The PDK used here is IHP SG13G2 with a modified .lib file: the timing, capacitance and power values were changed, while the .lef, .gds and wire RC files are unchanged. All results below are for the modified .lib, and differ from what the original PDK gives.

`config.mk`:
```
export PLATFORM = ihp-sg13g2
export DESIGN_NAME = stream_mux4_rr_flat
export DESIGN_NICKNAME = d
export VERILOG_FILES = /design/src/rtl/stream_mux4_rr_if.sv /design/src/rtl/stream_mux4_rr.sv /design/src/flat_wrapper.sv
export SDC_FILE = /design/constraint.sdc
export NUM_CORES = 1
export LEC_CHECK = 0
export ABC_CLOCK_PERIOD_IN_PS = 900
export BUFFER_PORTS_ARGS = -buffer_cell sg13g2_buf_2
export CORE_MARGIN = 17
export CORE_UTILIZATION = 40
export CTS_CLUSTER_SIZE = 7
export DETAILED_ROUTE_END_ITERATION = 10
export LIB_FILES = /design/modified/sg13g2_stdcell_typ_1p20V_25C.lib
export PLACE_DENSITY_LB_ADDON = 0.1
export SLEW_MARGIN = 0
export SYNTH_ARGS = -nofsm -noshare
export SYNTH_HDL_FRONTEND = slang
export SYNTH_SLANG_ARGS = --single-unit
export TNS_END_PERCENT = 20
```
`constraint.sdc`:
```
create_clock -name clk -period 0.9 [get_ports clk]
set_clock_uncertainty 0.15 [all_clocks]
set_input_delay 0.09 -clock clk [delete_from_list [all_inputs] [get_ports clk]]
set_output_delay 0.09 -clock clk [all_outputs]
set_load 0.005 [all_outputs]
```
`src/rtl/stream_mux4_rr_if.sv`:
```
// Handshake bundle for the 4-to-1 round-robin stream mux: four producer lanes in,
// one tagged consumer lane out, plus the delivered-word counter.
interface stream_mux4_rr_if #(
  parameter int WIDTH = 8
);
  logic [3:0]         in_valid;
  logic [4*WIDTH-1:0] in_data;
  logic [3:0]         in_ready;
  logic               out_valid;
  logic [WIDTH-1:0]   out_data;
  logic [1:0]         out_sel;
  logic               out_ready;
  logic [7:0]         busy_cnt;

  modport master (
    output in_valid, in_data, out_ready,
    input  in_ready, out_valid, out_data, out_sel, busy_cnt
  );

  modport slave (
    input  in_valid, in_data, out_ready,
    output in_ready, out_valid, out_data, out_sel, busy_cnt
  );
endinterface

```
`src/rtl/stream_mux4_rr.sv`:
```
// Four-lane to one-lane stream multiplexer with round-robin arbitration and a
// registered, source-tagged output stage that sustains one word per cycle.
module stream_mux4_rr #(
  parameter int WIDTH = 8
) (
  input  logic              clk,
  input  logic              rst,
  input  logic              clr,
  stream_mux4_rr_if.slave   bus
);

  typedef enum logic [0:0] {
    EMPTY = 1'b0,
    FULL  = 1'b1
  } state_t;

  state_t           state_r;
  state_t           state_nxt_s;
  logic [1:0]       ptr_r;
  logic [WIDTH-1:0] data_r;
  logic [1:0]       sel_r;
  logic [7:0]       cnt_r;

  logic             grant_valid_s;
  logic [1:0]       grant_idx_s;
  logic             load_s;
  logic             take_s;
  logic             consume_s;
  logic [3:0]       in_ready_s;

  // Scan downward so the channel closest after ptr overwrites any farther hit.
  function automatic logic [2:0] rr_pick(input logic [3:0] valid, input logic [1:0] ptr);
    logic [2:0] pick;
    logic [1:0] idx;
    pick = 3'b000;
    for (int k = 4; k >= 1; k--) begin
      idx = ptr + k[1:0];
      if (valid[idx]) begin
        pick = {1'b1, idx};
      end else begin
        pick = pick;
      end
    end
    return pick;
  endfunction

  // Arbitration and handshake qualifiers.
  always_comb begin
    {grant_valid_s, grant_idx_s} = rr_pick(bus.in_valid, ptr_r);
    load_s    = (state_r == EMPTY) || bus.out_ready;
    take_s    = load_s && grant_valid_s && !clr && !rst;
    consume_s = (state_r == FULL) && bus.out_ready && !clr;
  end

  // Next-state logic.
  always_comb begin
    state_nxt_s = state_r;
    if (clr) begin
      state_nxt_s = EMPTY;
    end else if (take_s) begin
      state_nxt_s = FULL;
    end else if (consume_s) begin
      state_nxt_s = EMPTY;
    end else begin
      state_nxt_s = state_r;
    end
  end

  // Output decode: one-hot accept for the granted lane only.
  always_comb begin
    in_ready_s = 4'b0000;
    if (take_s) begin
      in_ready_s = 4'b0001 << grant_idx_s;
    end else begin
      in_ready_s = 4'b0000;
    end
  end

  // State register.
  always_ff @(posedge clk or posedge rst) begin
    if (rst) begin
      state_r <= EMPTY;
    end else begin
      state_r <= state_nxt_s;
    end
  end

  // Output word, tag, pointer and delivered-word counter.
  always_ff @(posedge clk or posedge rst) begin
    if (rst) begin
      data_r <= '0;
      sel_r  <= 2'b00;
      ptr_r  <= 2'd3;
      cnt_r  <= 8'd0;
    end else if (clr) begin
      ptr_r  <= 2'd3;
    end else begin
      if (take_s) begin
        data_r <= bus.in_data[grant_idx_s*WIDTH +: WIDTH];
        sel_r  <= grant_idx_s;
        ptr_r  <= grant_idx_s;
      end
      if (consume_s) begin
        cnt_r <= cnt_r + 8'd1;
      end
    end
  end

  assign bus.in_ready  = in_ready_s;
  assign bus.out_valid = (state_r == FULL);
  assign bus.out_data  = data_r;
  assign bus.out_sel   = sel_r;
  assign bus.busy_cnt  = cnt_r;

endmodule

```
`src/flat_wrapper.sv`:
```
// flat-port wrapper written by rule: the top's interface ports become plain ports
module stream_mux4_rr_flat 
#(
  parameter int WIDTH = 8
)
  (clk, rst, clr, bus_in_valid, bus_in_data, bus_out_ready, bus_in_ready, bus_out_valid, bus_out_data, bus_out_sel, bus_busy_cnt);
  stream_mux4_rr_if #(.WIDTH(WIDTH)) bus_i ();
  input  logic clk;
  input  logic rst;
  input  logic clr;
  input wire logic [$bits(bus_i.in_valid)-1:0] bus_in_valid;
  input wire logic [$bits(bus_i.in_data)-1:0] bus_in_data;
  input wire logic [$bits(bus_i.out_ready)-1:0] bus_out_ready;
  output wire logic [$bits(bus_i.in_ready)-1:0] bus_in_ready;
  output wire logic [$bits(bus_i.out_valid)-1:0] bus_out_valid;
  output wire logic [$bits(bus_i.out_data)-1:0] bus_out_data;
  output wire logic [$bits(bus_i.out_sel)-1:0] bus_out_sel;
  output wire logic [$bits(bus_i.busy_cnt)-1:0] bus_busy_cnt;
  assign bus_i.in_valid = bus_in_valid;
  assign bus_i.in_data = bus_in_data;
  assign bus_i.out_ready = bus_out_ready;
  assign bus_in_ready = bus_i.in_ready;
  assign bus_out_valid = bus_i.out_valid;
  assign bus_out_data = bus_i.out_data;
  assign bus_out_sel = bus_i.out_sel;
  assign bus_busy_cnt = bus_i.busy_cnt;
  stream_mux4_rr #(.WIDTH(WIDTH)) u_core (.clk(clk), .rst(rst), .clr(clr), .bus(bus_i));
endmodule
```
`ihp-sg13g2_excerpts/config.mk`:
```
# Some lines of ihp-sg13g2/config.mk
# A value set with ?= is a default, which the design's own settings replace.
export DONT_USE_CELLS += \
sg13g2_lgcp_1 \
sg13g2_sighold \
sg13g2_slgcp_1 \
sg13g2_dfrbp_2
export IO_PLACER_V ?= Metal2
export IO_PLACER_H ?= Metal3
export CORE_MARGIN ?= 17.5
export PLACE_DENSITY ?= 0.65
export MIN_ROUTING_LAYER    ?= Metal2
export MAX_ROUTING_LAYER    ?= Metal5
```
`ihp-sg13g2_excerpts/tech.lef`:
```
# Some lines of ihp-sg13g2/lef/sg13g2_tech.lef
LAYER Metal1
  TYPE ROUTING ;
  DIRECTION HORIZONTAL ;
  PITCH 0.42 ;
  WIDTH 0.16 ;
END Metal1
LAYER Metal2
  TYPE ROUTING ;
  DIRECTION VERTICAL ;
  PITCH 0.48 ;
  WIDTH 0.20 ;
END Metal2
LAYER Metal3
  TYPE ROUTING ;
  DIRECTION HORIZONTAL ;
  PITCH 0.42 ;
  WIDTH 0.20 ;
END Metal3
LAYER Metal4
  TYPE ROUTING ;
  DIRECTION VERTICAL ;
  PITCH 0.48 ;
  WIDTH 0.20 ;
END Metal4
LAYER Metal5
  TYPE ROUTING ;
  DIRECTION HORIZONTAL ;
  PITCH 0.42 ;
  WIDTH 0.20 ;
END Metal5
# Some lines of ihp-sg13g2/lef/sg13g2_stdcell.lef
SITE CoreSite
  CLASS CORE ;
  SIZE 0.48 BY 3.78 ;
END CoreSite
```
`ihp-sg13g2_excerpts/setRC.tcl`:
```
# Some lines of ihp-sg13g2/setRC.tcl
# kohm/um and pF/um, for estimates until the routed wires are extracted.
set_layer_rc -layer Metal2 -resistance 2.53519E-03 -capacitance 1.69121E-04
set_layer_rc -layer Metal3 -resistance 1.54329E-03 -capacitance 1.82832E-04
set_layer_rc -layer Metal4 -resistance 6.31424E-04 -capacitance 1.66454E-04
set_layer_rc -layer Metal5 -resistance 6.84051E-04 -capacitance 8.57431E-05
set_wire_rc -signal -resistance 2.07259E-03 -capacitance 1.73072E-04
set_wire_rc -clock -resistance 2.48603E-03 -capacitance 1.44812E-04
```
`ihp-sg13g2_excerpts/modified/cells.lib`:
```
/* Modified .lib (not the original IHP SG13G2 values) */
/* Excerpt of the modified library that the flow read. Cells: for some kinds of gate, the type with
   the most total area after synthesis of run 1. It also covers part of the worst setup path after
   layout of run 1. Some of that path's arcs have their delay table, with only the index points near
   the path's slews and loads. The other tables are samples, cut to their first index points.
   Everything else is left out. */
/* /design/modified/sg13g2_stdcell_typ_1p20V_25C.lib (modified) */
library (sg13g2_stdcell_typ_1p20V_25C) {
  delay_model : table_lookup;
  capacitive_load_unit (1,pf);
  leakage_power_unit : "1pW";
  time_unit : "1ns";
  voltage_unit : "1V";
  nom_voltage : 1.2;
  power_lut_template (POWER_7x7ds1) {
    variable_1 : input_transition_time;
    variable_2 : total_output_net_capacitance;
  }
  lu_table_template (TIMING_DELAY_7x7ds1) {
    variable_1 : input_net_transition;
    variable_2 : total_output_net_capacitance;
  }
  power_lut_template (passive_POWER_7x1ds1) {
    variable_1 : input_transition_time;
  }
  cell (sg13g2_a221oi_1) {
    area : 14.5152;
    cell_leakage_power : 285.719;
    pin (Y) {
      direction : "output";
      function : "!((A1*A2)+(B1*B2)+C1)";
      timing () {
        related_pin : "A1";
        timing_sense : negative_unate;
        timing_type : combinational;
        cell_rise (TIMING_DELAY_7x7ds1) {
          index_1 ("0.0186, 0.0966");
          index_2 ("0.001, 0.0234");
          values ( \
            "0.0576666, 0.165969", \
            "0.072974, 0.182412" \
          );
        }
      }
      internal_power () {
        related_pin : "C1";
        rise_power (POWER_7x7ds1) {
          index_1 ("0.0186, 0.0966, 0.174");
          index_2 ("0.001, 0.0234, 0.039");
          values ( \
            "0.00751226, 0.00814212, 0.00814422", \
            "0.00722344, 0.00766038, 0.0077301", \
            "0.00749476, 0.00767036, 0.00761015" \
          );
        }
      }
    }
    pin (A1) {
      direction : "input";
      capacitance : 0.00269956;
    }
    pin (A2) {
      direction : "input";
      capacitance : 0.00273225;
    }
    pin (B1) {
      direction : "input";
      capacitance : 0.00266132;
    }
    pin (B2) {
      direction : "input";
      capacitance : 0.00274874;
    }
    pin (C1) {
      direction : "input";
      capacitance : 0.00259887;
    }
  }
  cell (sg13g2_and2_1) {
    area : 9.072;
    cell_leakage_power : 156.875;
    pin (X) {
      direction : "output";
      function : "(A*B)";
      timing () {
        related_pin : "A";
        timing_sense : positive_unate;
        timing_type : combinational;
        cell_fall (TIMING_DELAY_7x7ds1) {
          index_1 ("0.0186, 0.0966");
          index_2 ("0.001, 0.0234, 0.039");
          values ( \
            "0.0366473, 0.0729937, 0.0956943", \
            "0.0584594, 0.0957119, 0.118504" \
          );
        }
      }
    }
    pin (A) {
      direction : "input";
      capacitance : 0.00259341;
    }
    pin (B) {
      direction : "input";
      capacitance : 0.00258684;
    }
  }
  cell (sg13g2_buf_1) {
    area : 7.2576;
    cell_leakage_power : 198.571;
    pin (X) {
      direction : "output";
      function : "A";
    }
    pin (A) {
      direction : "input";
      capacitance : 0.00264817;
    }
  }
  cell (sg13g2_buf_8) {
    area : 23.5872;
    pin (X) {
      direction : "output";
      function : "A";
      timing () {
        related_pin : "A";
        timing_sense : positive_unate;
        timing_type : combinational;
        cell_fall (TIMING_DELAY_7x7ds1) {
          index_1 ("0.0186, 0.0966, 0.174");
          index_2 ("0.001, 0.1872");
          values ( \
            "0.0535847, 0.109296", \
            "0.0851683, 0.141908", \
            "0.106196, 0.164776" \
          );
        }
      }
    }
    pin (A) {
      direction : "input";
      capacitance : 0.010022;
    }
  }
  cell (sg13g2_dfrbpq_1) {
    area : 48.9888;
    cell_leakage_power : 633.04;
    pin (Q) {
      direction : "output";
      function : "IQ";
    }
    pin (CLK) {
      direction : "input";
      capacitance : 0.00276968;
      internal_power () {
        rise_power (passive_POWER_7x1ds1) {
          index_1 ("0.0186, 0.0966, 0.174");
          values ( \
            "0.0115991, 0.0111935, 0.0112212" \
          );
        }
      }
    }
    pin (D) {
      direction : "input";
      capacitance : 0.00141962;
    }
    pin (RESET_B) {
      direction : "input";
      capacitance : 0.00508666;
    }
    ff (IQ,IQN) {
      clear : "RESET_B'";
      clocked_on : "CLK";
      next_state : "D";
    }
  }
  cell (sg13g2_dfrbpq_2) {
    area : 50.8032;
    pin (Q) {
      direction : "output";
      function : "IQ";
      timing () {
        related_pin : "CLK";
        timing_sense : non_unate;
        timing_type : rising_edge;
        cell_fall (TIMING_DELAY_7x7ds1) {
          index_1 ("0.0186, 0.0966");
          index_2 ("0.001, 0.0468");
          values ( \
            "0.111753, 0.153543", \
            "0.13693, 0.178672" \
          );
        }
      }
    }
    pin (CLK) {
      direction : "input";
      capacitance : 0.00277906;
    }
    pin (D) {
      direction : "input";
      capacitance : 0.00142328;
    }
    pin (RESET_B) {
      direction : "input";
      capacitance : 0.00513072;
    }
    ff (IQ,IQN) {
      clear : "RESET_B'";
      clocked_on : "CLK";
      next_state : "D";
    }
  }
  cell (sg13g2_inv_1) {
    area : 5.4432;
    cell_leakage_power : 75.6038;
    pin (Y) {
      direction : "output";
      function : "!(A)";
      timing () {
        related_pin : "A";
        timing_sense : negative_unate;
        timing_type : combinational;
        cell_rise (TIMING_DELAY_7x7ds1) {
          index_1 ("0.0186, 0.0966");
          index_2 ("0.001, 0.0234, 0.039");
          values ( \
            "0.0168631, 0.0696155, 0.105072", \
            "0.0326634, 0.104451, 0.14132" \
          );
        }
      }
    }
    pin (A) {
      direction : "input";
      capacitance : 0.00272408;
    }
  }
  cell (sg13g2_mux2_1) {
    area : 18.144;
    cell_leakage_power : 371.972;
    pin (X) {
      direction : "output";
      function : "(!S*A0)+(S*A1)";
      timing () {
        related_pin : "A0";
        timing_sense : positive_unate;
        timing_type : combinational;
        cell_rise (TIMING_DELAY_7x7ds1) {
          index_1 ("0.0186, 0.0966");
          index_2 ("0.001, 0.0234");
          values ( \
            "0.0606548, 0.114873", \
            "0.08792, 0.142394" \
          );
        }
      }
      internal_power () {
        related_pin : "S";
        rise_power (POWER_7x7ds1) {
          index_1 ("0.0186, 0.0966");
          index_2 ("0.001, 0.0234, 0.039");
          values ( \
            "0.00998445, 0.0104031, 0.0104334", \
            "0.00988397, 0.0102814, 0.0103456" \
          );
        }
      }
    }
    pin (A0) {
      direction : "input";
      capacitance : 0.00369813;
    }
    pin (A1) {
      direction : "input";
      capacitance : 0.00383653;
    }
    pin (S) {
      direction : "input";
      capacitance : 0.00671691;
    }
  }
  cell (sg13g2_nand2_1) {
    area : 7.2576;
    cell_leakage_power : 125.931;
    pin (Y) {
      direction : "output";
      function : "!(A*B)";
    }
    pin (A) {
      direction : "input";
      capacitance : 0.00346312;
    }
    pin (B) {
      direction : "input";
      capacitance : 0.00357374;
    }
  }
  cell (sg13g2_nand3_1) {
    area : 9.072;
    pin (Y) {
      direction : "output";
      function : "!(A*B*C)";
      timing () {
        related_pin : "A";
        timing_sense : negative_unate;
        timing_type : combinational;
        cell_fall (TIMING_DELAY_7x7ds1) {
          index_1 ("0.0186, 0.0966");
          index_2 ("0.001, 0.0234");
          values ( \
            "0.0369009, 0.151404", \
            "0.0583133, 0.182348" \
          );
        }
      }
    }
    pin (A) {
      direction : "input";
      capacitance : 0.00345572;
    }
    pin (B) {
      direction : "input";
      capacitance : 0.00361139;
    }
    pin (C) {
      direction : "input";
      capacitance : 0.003575;
    }
  }
  cell (sg13g2_nor2_1) {
    area : 7.2576;
    cell_leakage_power : 152.579;
    pin (Y) {
      direction : "output";
      function : "!(A+B)";
    }
    pin (A) {
      direction : "input";
      capacitance : 0.003588;
    }
    pin (B) {
      direction : "input";
      capacitance : 0.00344449;
    }
  }
  cell (sg13g2_nor2b_2) {
    area : 12.7008;
    pin (Y) {
      direction : "output";
      function : "!(A+!B_N)";
      timing () {
        related_pin : "B_N";
        timing_sense : positive_unate;
        timing_type : combinational;
        cell_fall (TIMING_DELAY_7x7ds1) {
          index_1 ("0.0186, 0.0966");
          index_2 ("0.001, 0.0468");
          values ( \
            "0.0595422, 0.11031", \
            "0.090814, 0.142474" \
          );
        }
      }
    }
    pin (A) {
      direction : "input";
      capacitance : 0.00669255;
    }
    pin (B_N) {
      direction : "input";
      capacitance : 0.00316295;
    }
  }
  cell (sg13g2_o21ai_1) {
    area : 9.072;
    cell_leakage_power : 151.968;
    pin (Y) {
      direction : "output";
      function : "!((A1+A2)*B1)";
      timing () {
        related_pin : "A1";
        timing_sense : negative_unate;
        timing_type : combinational;
        cell_rise (TIMING_DELAY_7x7ds1) {
          index_1 ("0.0186, 0.0966");
          index_2 ("0.001, 0.0234");
          values ( \
            "0.0387681, 0.129704", \
            "0.055302, 0.148499" \
          );
        }
      }
    }
    pin (A1) {
      direction : "input";
      capacitance : 0.00367499;
    }
    pin (A2) {
      direction : "input";
      capacitance : 0.00364125;
    }
    pin (B1) {
      direction : "input";
      capacitance : 0.0034985;
    }
  }
  cell (sg13g2_or4_1) {
    area : 14.5152;
    cell_leakage_power : 255.665;
    pin (X) {
      direction : "output";
      function : "(A+B+C+D)";
      timing () {
        related_pin : "A";
        timing_sense : positive_unate;
        timing_type : combinational;
        cell_rise (TIMING_DELAY_7x7ds1) {
          index_1 ("0.0186, 0.0966, 0.174");
          index_2 ("0.001, 0.0234, 0.039");
          values ( \
            "0.0358015, 0.0727112, 0.0961293", \
            "0.0586339, 0.0954625, 0.118889", \
            "0.0744115, 0.111895, 0.135235" \
          );
        }
      }
    }
    pin (A) {
      direction : "input";
      capacitance : 0.00235494;
    }
    pin (B) {
      direction : "input";
      capacitance : 0.00227241;
    }
    pin (C) {
      direction : "input";
      capacitance : 0.00224259;
    }
    pin (D) {
      direction : "input";
      capacitance : 0.00216788;
    }
  }
  cell (sg13g2_xnor2_1) {
    area : 14.5152;
    cell_leakage_power : 315.523;
    pin (Y) {
      direction : "output";
      function : "!(A^B)";
      timing () {
        related_pin : "A";
        timing_sense : non_unate;
        timing_type : combinational;
        cell_rise (TIMING_DELAY_7x7ds1) {
          index_1 ("0.0186, 0.0966");
          index_2 ("0.001, 0.0234, 0.039");
          values ( \
            "0.0429729, 0.147268, 0.218314", \
            "0.0647309, 0.172681, 0.244014" \
          );
        }
      }
    }
    pin (A) {
      direction : "input";
      capacitance : 0.0059591;
    }
    pin (B) {
      direction : "input";
      capacitance : 0.00539361;
    }
  }
}
```
Results with the modified .lib:
# == Cells and area after synthesis of run 1, for the excerpt's cell types ==
# synth_cells_by_type
cell,n,total_area_um2
dfrbpq_1,21,1028.8
a221oi_1,17,246.8
mux2_1,9,163.3
inv_1,28,152.4
and2_1,13,117.9
xnor2_1,5,72.6
nand2_1,7,50.8
nor2_1,7,50.8
o21ai_1,5,45.4
buf_1,5,36.3
nand3_1,3,27.2
or4_1,1,14.5
other types (9),17,181.4
all cells,138,2188.2

# == Slew, load and delay along the final worst setup path of run 1 ==
# With extracted wires. A load is pins plus wire; the timer also models wire resistance, so a delay can differ from the table's value at that load.
# layout_launch
path_type,register to output
launch_clock_arrival_ns,0.1611
# layout_arcs
cell,pins,edges,wire_delay_in_ns,in_slew_ns,load_cap_pF,cell_delay_ns
dfrbpq_2,CLK to Q,rise to fall,0.0000,0.0362,0.0200,0.1346
and2_1,A to X,fall to fall,0.0003,0.0291,0.0087,0.0522
o21ai_1,A1 to Y,fall to rise,0.0000,0.0240,0.0126,0.0868
nand3_1,A to Y,rise to fall,0.0001,0.0888,0.0053,0.0798
buf_4,A to X,fall to fall,0.0000,0.0642,0.0292,0.0883
buf_8,A to X,fall to fall,0.0004,0.0314,0.0211,0.0648
nor2b_2,B_N to Y,fall to fall,0.0000,0.0200,0.0056,0.0652
buf_2,A to X,fall to fall,0.0001,0.0224,0.0083,0.0617
# layout_path_end
t_arrival_ns,0.7956
t_required_ns,0.6600
path_slack_ns,-0.1356

Results with the modified .lib:
==> impl_metrics.yaml, run 1 <==
detailed_routing:
  drc: 0
  viasPerCell: 5.299
  route.detailed.wl_per_inst_um: 23.86
  wl_metal3_mm: 2.475
  vias: 1436
  wl_metal2_mm: 3.850
  drt-initial-drc-count: 93
  route.metal4.wl_um: 139
  dr.pass1.iters: 4
  drt-total-wl_mm: 6.465
  final_antenna_net_count: 0
clock_network:
  clk_pin_slew_ns: 0.04
  clk_path_buf_depth: 2
  numClockSinks: 21
  tritoncts: "built"
  htreeDepth: 2
  clkLatencyLatePin_ns: 0.16
  clockRootBuffer: "buf_4"
  cts_made_buffers: 5
timing:
  slew_violations: 0
  worst_slack_ns: -0.1356
  finalHoldViolCount: 0
  hold-worst-slack_ns: 0.0007967
  rsz0062_at_grt: "true"
  finalCriticalPeriod_ns: 1.036
  fmax_mhz: 965.6
  post-route-period-util_pct: 115.1
  setup_viol: 14
  worst_slew_pin_slew_ns: 0.1516
  relSlewSlack_pct: 93.95
  drv_fanout: 0
placed_design:
  place_hpwl_mm: 4.190
  placed_cell_area_um2: 2927
  place_congestion: 0.5285
  port_buffers: 62
global_route:
  grt_max_degree: 9
  grt_pass1_vias: 1464
  grt_usage_pct: 7.834
  antenna_found_initial: 0
  gr-total-overflow: 0
  grt_first_pass_wirelength_mm: 9.770
floorplan:
  die_width_um: 108.0
  tapCellCount: 0
  coreArea_um2: 5274
  start_util_pct: 41.49
  row_count: 19
  die_h_um: 108.0
  dieArea_um2: 11660
  num_io_pins: 63
setup_path:
  crit_type: "reg -> out"
  arrival_ns: 0.80
  crit_required_ns: 0.66
  end_kind: "primary output"
  cp_max_fo: 5
  cp-start-kind: "flop"
power_and_ir_drop:
  ir_drop_uv: 7371
  internal_power_w: 0.002503
  p_sw_w: 0.0006149
  leakage_nw: 199.7
  power_frac_seq_pct: 53.9
  powerDensity_nw_per_um2: 830.6
  switching_share_pct: 19.72
  clkPwrFrac_pct: 17.4
  combPwrFrac_pct: 28.7
cells_and_area:
  final_nets: 310
  nFillCells: 244
  syn_to_final_growth_pct: 71.56
  drive_above_1_share_pct: 34.32
  num_antenna_cells: 0
  postLayoutCellArea_um2: 3754
hold_path:
  hold_path_class: "in -> reg"
synth:
  synth_nets: 178
  avgSynthCellArea_um2: 15.86
  syn-instance-count: 138
  ys.flop_type: "dfrbpq_1"
  yosysUniqueCellTypes: 21
  syn-cell-area_um2: 2188
  ys_seq_elements: 21
  ys_seq_area_share_pct: 47.01
  yosys_warnings: 1
outcome:
  status: "finished, violations left"
  violations: "setup timing"
flow_run:
  maxCapViolCount: 0
==> power groups by stage <==
| stage | sequential [W] | clock (W) | combinational [W] |
|---|---|---|---|
| after floorplan | 0.00169 | 0 | 0.000335 |
| after global placement | 0.00168 | 0 | 0.000717 |
| after detailed placement | 0.00169 | 0 | 0.000726 |
| after CTS | 0.00168 | 0.000553 | 0.000866 |
| after global routing | 0.00170 | 0.000600 | 0.000967 |
| final | 0.00168 | 0.000542 | 0.000896 |
==> cell usage after synthesis, types with 3 or more instances <==
cell       n  area (um^2)
inv_1     28        152.4
dfrbpq_1  21         1029
a221oi_1  17        246.8
and2_1    13        117.9
mux2_1     9        163.3
nand2_1    7        50.80
nor2_1     7        50.80
buf_1      5        36.29
o21ai_1    5        45.36
xnor2_1    5        72.58
nor2b_1    4        36.29
nand2b_1   3        27.22
nand3_1    3        27.22
xor2_1     3        43.55
==> placed cells by master, fill, tap and decap left out, types with 5 or more instances in the layout <==
cell type,synthesis,final
buf_1,5,19
and2_1,13,13
buf_4,1,10
nand2_1,7,7
o21ai_1,5,5
inv_1,28,28
nor2_1,7,5
mux2_1,9,9
a221oi_1,17,17
xnor2_1,5,5
dlygate4sd3_1,0,35
dfrbpq_1,21,19
buf_2,0,72
==> logic make-up (layout without fill, tap and decap cells) <==
| kind of cell | count (synthesis) | in the layout | synth area share [%] |
|---|---|---|---|
| flip-flops | 21 | 21 | 47.01 |
| XOR/XNOR | 8 | 8 | 5.307 |
| AND/OR/NAND/NOR | 42 | 42 | 16.75 |
| multiplexers | 9 | 9 | 7.463 |
| buffers and inverters | 34 | 167 | 9.287 |
| AO/OA/AOI/OAI | 24 | 24 | 14.18 |
==> repair_timing <==
action | in CTS | in global routing
hold buffers | 35 | 0
endpoints found under the hold margin | 11 | 0
setup buffers | 10 | 1
pin swaps | 6 | 5
endpoints found under the setup margin | 6 | 19
gates cloned | 0 | 0
gates resized for setup | 7 | 9
==> worst paths after layout <==
check                                              startpoint  slack [ns]                            endpoint  depth (start not counted)
setup / recovery                  u_core.ptr_r[0]$_DFFE_PP1P_       -0.14                     bus_in_ready[3]                          7
setup reg to reg                  u_core.ptr_r[0]$_DFFE_PP1P_       -0.11  u_core.bus.out_data[3]$_DFFE_PP0P_                          8
hold reg to reg            u_core.bus.busy_cnt[7]$_DFFE_PP0P_        0.04  u_core.bus.busy_cnt[7]$_DFFE_PP0P_                          1
min in group asynchronous                                 rst        0.04    u_core.bus.out_valid$_DFFE_PP0P_                          2
hold / removal                                  bus_out_ready      0.0008  u_core.bus.busy_cnt[0]$_DFFE_PP0P_                          4
max in group asynchronous                                 rst        0.38  u_core.bus.out_data[2]$_DFFE_PP0P_                          3
==> registers in the layout, indices dropped and copies added, names as in the netlist <==
name                  flops
u_core.bus.out_valid      1
u_core.bus.busy_cnt       8
u_core.bus.out_data       8
u_core.ptr_r              2
u_core.bus.out_sel        2
==> cell type report <==
cell class	count	area [um^2]	share of cell area, %
clock buffer	8	99.79	2.658
inverter	28	152.4	4.060
multi-input combinational	83	990.7	26.39
sequential	21	1032	27.50
timing repair buffer	131	1479	39.39
==> through the flow <==
stage / cells / power [W] / setup TNS, ns / worst slack, ns / utilization, %
final: 271 / 0.003118 / -1.251 / -0.1356 / 71.17
after global routing: 271 / 0.003266 / -1.871 / -0.1721 / 71.17
after CTS: 270 / 0.003097 / -0.8495 / -0.1079 / 70.04
after detailed placement: 217 / 0.002414 / -0.2412 / -0.03347 / 55.49
after global placement: 217 / 0.002400 / -0.07176 / -0.01380 / 55.49
after floorplan: 138 / 0.002029 / -0.1850 / -0.03083 / -
==> worst max-delay path, cell delays in order (launching register included) <==
cell and delay, ns:
dfrbpq_2 0.13, and2_1 0.05, o21ai_1 0.09, nand3_1 0.08
buf_4 0.09, buf_8 0.06, nor2b_2 0.07, buf_2 0.06
==> metal layers <==
| metal | share of wire (%) | track usage [%] | up-vias |
|---|---|---|---|
| Metal1 | - | - | 745 |
| Metal2 | 60 | 22.37 | 649 |
| Metal4 | 2.2 | 0 | 0 |
| Metal5 | 0 | 0 | - |
| Metal3 | 38 | 10.48 | 42 |
Note: power is estimated with default switching activity, not from simulation.
==> inputs of run 2 (changes only) <==
--- a/config.mk
+++ b/config.mk
@@ -7,7 +7,6 @@
 export LEC_CHECK = 0
 export ABC_CLOCK_PERIOD_IN_PS = 900
 export BUFFER_PORTS_ARGS = -buffer_cell sg13g2_buf_2
-export CORE_MARGIN = 17
 export CORE_UTILIZATION = 40
 export CTS_CLUSTER_SIZE = 7
 export DETAILED_ROUTE_END_ITERATION = 10
Results with the modified .lib:
==> run 2 against run 1 <==
Against the previous run: the run ends with hold timing, setup timing unresolved; via count down 3.8%; routed wire length down 3.1%; power down 0.46%; setup slack better by 0.0062 ns.
==> impl_metrics.yaml, run 2 (synthesis results as in run 1) <==
floorplan:
  die_h_um: 109.0
  die_width_um: 109.0
  num_io_pins: 63
  coreArea_um2: 5274
  row_count: 19
  tapCellCount: 0
  start_util_pct: 41.49
  dieArea_um2: 11870
global_route:
  grt_usage_pct: 7.448
  grt_pass1_vias: 1476
  grt_first_pass_wirelength_mm: 9.626
  gr-total-overflow: 0
  antenna_found_initial: 0
  grt_max_degree: 9
setup_path:
  arrival_ns: 0.79
  crit_start: "u_core.ptr_r[0]$_DFFE_PP1P_"
  crit_type: "reg -> out"
  cp-start-kind: "flop"
  crit_required_ns: 0.66
  rr_worst_depth: 9
  timing.rr.start: "u_core.ptr_r[0]$_DFFE_PP1P_"
  cp_max_fo: 3
  ff2ff_setup_slack_ns: -0.12
  rr_endpoint: "u_core.bus.out_data[4]$_DFFE_PP0P_"
  end_kind: "primary output"
cells_and_area:
  num_antenna_cells: 0
  syn_to_final_growth_pct: 71.23
  multiInputGateArea_um2: 983.4
  drive_above_1_share_pct: 31.84
  mostFrequentLayoutCells: "buf_2 (67), dlygate4sd3_1 (36), inv_1 (28), dfrbpq_1 (20), buf_1 (19)"
  fin_cells: 267
  layout_commonest_cell: "buf_2"
  final_nets: 306
  postLayoutCellArea_um2: 3747
  area.sequential_um2: 1031
  nFillCells: 256
clock_network:
  clk_path_buf_depth: 2
  cts_made_buffers: 5
  clockRootBuffer: "buf_4"
  htreeDepth: 2
  clkLatencyLatePin_ns: 0.16
  clk_pin_slew_ns: 0.04
  numClockSinks: 21
  tritoncts: "built"
detailed_routing:
  wl_metal3_mm: 2.461
  vias: 1382
  route.detailed.wl_per_inst_um: 23.45
  drt-initial-drc-count: 79
  wl_metal2_mm: 3.623
  dr.pass1.iters: 4
  drc: 0
  final_antenna_net_count: 0
  drt-total-wl_mm: 6.262
  route.metal4.wl_um: 175
  viasPerCell: 5.176
power_and_ir_drop:
  leakage_nw: 194.2
  ir_drop_uv: 13130
  powerDensity_nw_per_um2: 828.3
timing:
  worst_slack_ns: -0.1294
  setup_viol: 14
  finalCriticalPeriod_ns: 1.029
  post-route-period-util_pct: 114.4
  relSlewSlack_pct: 92.45
  fmax_mhz: 971.5
  finalHoldViolCount: 1
  rsz0062_at_grt: "true"
  drv_fanout: 0
  hold-worst-slack_ns: -0.004112
  slew_violations: 0
  worst_slew_pin_slew_ns: 0.1893
hold_path:
  worstHoldEndpoint: "u_core.bus.busy_cnt[0]$_DFFE_PP0P_"
  worstHoldStart: "bus_out_ready"
  hold_path_class: "in -> reg"
  hold_depth: 4
placed_design:
  port_buffers: 62
  place_congestion: 0.5405
  placed_cell_area_um2: 2972
  placedCellCount: 218
  place_hpwl_mm: 4.234
outcome:
  violations: "hold timing, setup timing"
  status: "finished, violations left"
flow_run:
  maxCapViolCount: 0
[run 2: cell types whose count changed in the layout (fill, tap and decap cells not counted), sizes merged]
cell	delta
buf	-5
dlygate4sd3	+1
[run 2: routing by layer]
layer,vias up,global-route usage (%),share of wire (%)
Metal1,739,-,-
Metal5,-,0,0.016
Metal2,611,19.89,58
Metal4,4,0.6063,2.8
Metal3,28,10.67,39
[run 2: worst max path at each step]
stage	to	slack, ns	depth (start not counted)
global route	bus_in_ready[1]	-0.20	7
CTS	bus_in_ready[3]	-0.13	7
floorplan	u_core.bus.out_data[0]$_DFFE_PP0P_	-0.03	5
detailed placement	u_core.bus.out_data[6]$_DFFE_PP0P_	-0.06	8
global placement	u_core.bus.out_data[1]$_DFFE_PP0P_	-0.03	8
finish	bus_in_ready[1]	-0.13	7
[run 2: layout make-up]
cell class	count	share of cell area, %
Sequential cell	21	27.51
Multi-Input combinational cell	83	26.25
Clock buffer	8	2.663
Timing Repair Buffer	127	39.52
Inverter	28	4.068
[run 2: power breakdown]
part	switching, W	internal [W]
combinational	0.000297	0.000588
clock	0.000221	0.000317
sequential	0.0000808	0.00160
total	0.000599	0.00250
[run 2: what timing repair did]
action	4_1_cts	5_1_grt
pin swaps	3	4
hold buffers	36	0
setup buffers	4	1
endpoints found under the hold margin	12	0
resized for setup	5	4
setup endpoints to repair	13	15
[run 2: through the flow]
stage	util, %	TNS [ns]	total power (W)	worst slack, ns	hold WS [ns]
floorplan	-	-0.1850	0.002029	-0.03083	-0.02174
global placement	56.35	-0.2197	0.002414	-0.03466	0.03316
detailed placement	56.35	-0.4952	0.002430	-0.06267	0.03453
CTS	70.49	-1.055	0.003097	-0.1284	-0.01214
global route	71.04	-2.152	0.003244	-0.2010	0.006630
finish	71.04	-1.173	0.003104	-0.1294	-0.004112
[run 2: critical path: stages, from the launching register on]
cell and delay, ns:
dfrbpq_2 0.13, and2_1 0.05, buf_1 0.05, a221oi_1 0.13, buf_1 0.11, nor2_1 0.04, and2_1 0.05, buf_2 0.06
==> inputs of run 3 (changes only) <==
--- a/config.mk
+++ b/config.mk
@@ -12,6 +12,7 @@
 export DETAILED_ROUTE_END_ITERATION = 10
 export LIB_FILES = /design/modified/sg13g2_stdcell_typ_1p20V_25C.lib
 export PLACE_DENSITY_LB_ADDON = 0.1
+export RECOVER_POWER = 100
 export SLEW_MARGIN = 0
 export SYNTH_ARGS = -nofsm -noshare
 export SYNTH_HDL_FRONTEND = slang
Results with the modified .lib:
==> run 3 against run 2 <==
Against the previous run: the run still ends with hold timing, setup timing unresolved; maximum frequency down 0.20%; clock power about the same; cell count unchanged; sequential share of layout area up 0.35 points; setup slack worse by 0.0020 ns; critical endpoint unchanged; hold slack worse by 0.011 ns; power down 1.9%.
==> impl_metrics.yaml, run 3 (synthesis results as in run 1) <==
detailed_routing:
  viasPerCell: 5.086
  dr.pass1.iters: 4
  drc: 0
  route.detailed.wl_per_inst_um: 23.46
  vias: 1358
  drt-total-wl_mm: 6.263
  drt-initial-drc-count: 75
  final_antenna_net_count: 0
floorplan:
  num_io_pins: 63
  coreArea_um2: 5274
  row_count: 19
  dieArea_um2: 11870
  start_util_pct: 41.49
  die_width_um: 109.0
  tapCellCount: 0
  die_h_um: 109.0
cells_and_area:
  syn_to_final_growth_pct: 69.07
  nFillCells: 272
  mostFrequentLayoutCells: "buf_2 (47), buf_1 (39), dlygate4sd3_1 (36), inv_1 (28), dfrbpq_1 (20)"
  area.sequential_um2: 1031
  final_nets: 306
  layout_commonest_cell: "buf_2"
  drive_above_1_share_pct: 23.97
  num_antenna_cells: 0
  multiInputGateArea_um2: 972.5
  fin_cells: 267
power_and_ir_drop:
  ir_drop_uv: 13060
  p_sw_w: 0.0005890
  power_frac_seq_pct: 55.1
  powerDensity_nw_per_um2: 823.2
  switching_share_pct: 19.34
  clkPwrFrac_pct: 17.7
  internal_power_w: 0.002456
  leakage_nw: 192.5
  combPwrFrac_pct: 27.3
timing:
  worst_slack_ns: -0.1314
  rsz0062_at_grt: "true"
  hold-worst-slack_ns: -0.01552
  slew_violations: 0
  fmax_mhz: 969.5
  finalHoldViolCount: 1
  drv_fanout: 0
  worst_slew_pin_slew_ns: 0.1966
  setup_viol: 14
  post-route-period-util_pct: 114.6
  finalCriticalPeriod_ns: 1.031
  relSlewSlack_pct: 92.16
setup_path:
  crit_buf_inv: 3
  arrival_ns: 0.79
  cp-start-kind: "flop"
  crit_required_ns: 0.66
  end_kind: "primary output"
  cpPeakStageDelay_ns: 0.14
  crit_type: "reg -> out"
  path_delay_family: "buffers and inverters"
  crit_chain: "and2_1 > buf_1 > a221oi_1 > buf_1 > nor2_1 > and2_1 > buf_2"
  cp_max_fo: 3
  worst_path_max_delay_cell: "a221oi_1"
clock_network:
  clockRootBuffer: "buf_4"
  clkLatencyLatePin_ns: 0.16
  tritoncts: "built"
  clk_pin_slew_ns: 0.04
  numClockSinks: 21
  clk_path_buf_depth: 2
  cts_made_buffers: 5
  htreeDepth: 2
global_route:
  antenna_found_initial: 0
  gr-total-overflow: 0
  grt_pass1_vias: 1476
  grt_max_degree: 9
  grt_usage_pct: 7.448
  grt_first_pass_wirelength_mm: 9.626
outcome:
  violations: "hold timing, setup timing"
  status: "finished, violations left"
hold_path:
  hold_path_class: "in -> reg"
flow_run:
  maxCapViolCount: 0
placed_design:
  place_congestion: 0.5405
  port_buffers: 62
  placedCellCount: 218
  place_hpwl_mm: 4.234
==> run 3: final timing paths <==
path	from	end	slack, ns	depth (start not counted)
min in group asynchronous	rst	u_core.bus.out_valid$_DFFE_PP0P_	0.29	3
max in group asynchronous	rst	u_core.bus.busy_cnt[7]$_DFFE_PP0P_	0.08	4
setup / recovery	u_core.ptr_r[0]$_DFFE_PP1P_	bus_in_ready[1]	-0.13	7
hold reg to reg	u_core.bus.out_data[2]$_DFFE_PP0P_	u_core.bus.out_data[2]$_DFFE_PP0P_	0.04	2
setup reg to reg	u_core.ptr_r[0]$_DFFE_PP1P_	u_core.bus.out_data[2]$_DFFE_PP0P_	-0.13	9
hold / removal	bus_out_ready	u_core.bus.busy_cnt[0]$_DFFE_PP0P_	-0.02	4
==> run 3: power by group through the flow <==
stage	registers [W]	logic, W	clock network (W)
after global routing	0.00169	0.000904	0.000589
after CTS	0.00168	0.000867	0.000548
after detailed placement	0.00169	0.000737	0
final	0.00168	0.000830	0.000538
after floorplan	0.00169	0.000335	0
after global placement	0.00169	0.000725	0
==> run 3: through the flow <==
step	util (%)	area (um^2)	TNS [ns]	total power, W	worst slack, ns
floorplan	-	2188	-0.1850	0.002029	-0.03083
global placement	56.35	2972	-0.2197	0.002414	-0.03466
detailed placement	56.35	2972	-0.4952	0.002430	-0.06267
CTS	70.49	3718	-1.055	0.003097	-0.1284
global route	70.14	3700	-2.310	0.003188	-0.2010
finish	70.14	3700	-1.201	0.003045	-0.1314
==> run 3: layer usage <==
layer / track usage, % / wire length, um / up-vias
Metal1: - / - / 740
Metal2: 19.89 / 3503 / 583
Metal3: 10.67 / 2467 / 35
Metal4: 0.6063 / 292 / 0
Metal5: 0 / 0 / -
==> run 3: repair_timing <==
| action | 4_1_cts | 5_1_grt |
|---|---|---|
| setup buffers | 4 | 1 |
| endpoints found under the setup margin | 13 | 15 |
| hold endpoints to repair | 12 | 0 |
| pin swaps | 3 | 4 |
| gates resized for setup | 5 | 4 |
| hold buffers | 36 | 0 |
==> run 3: area by class of cell <==
cell class | instances | area share (%)
Clock buffer | 8 | 2.697
Timing Repair Buffer | 127 | 39.04
Sequential cell | 21 | 27.86
Inverter | 28 | 4.120
Multi-Input combinational cell | 83 | 26.29
==> run 3: worst reg2reg max path, delay by kind of cell (launching register included) <==
family                 cells  stage delay, ns
buffers and inverters      4            0.30
and+or+nand+nor            2            0.15
AOI/OAI and AO/OA          2            0.13
muxes                      1            0.09
DFF                        1            0.13
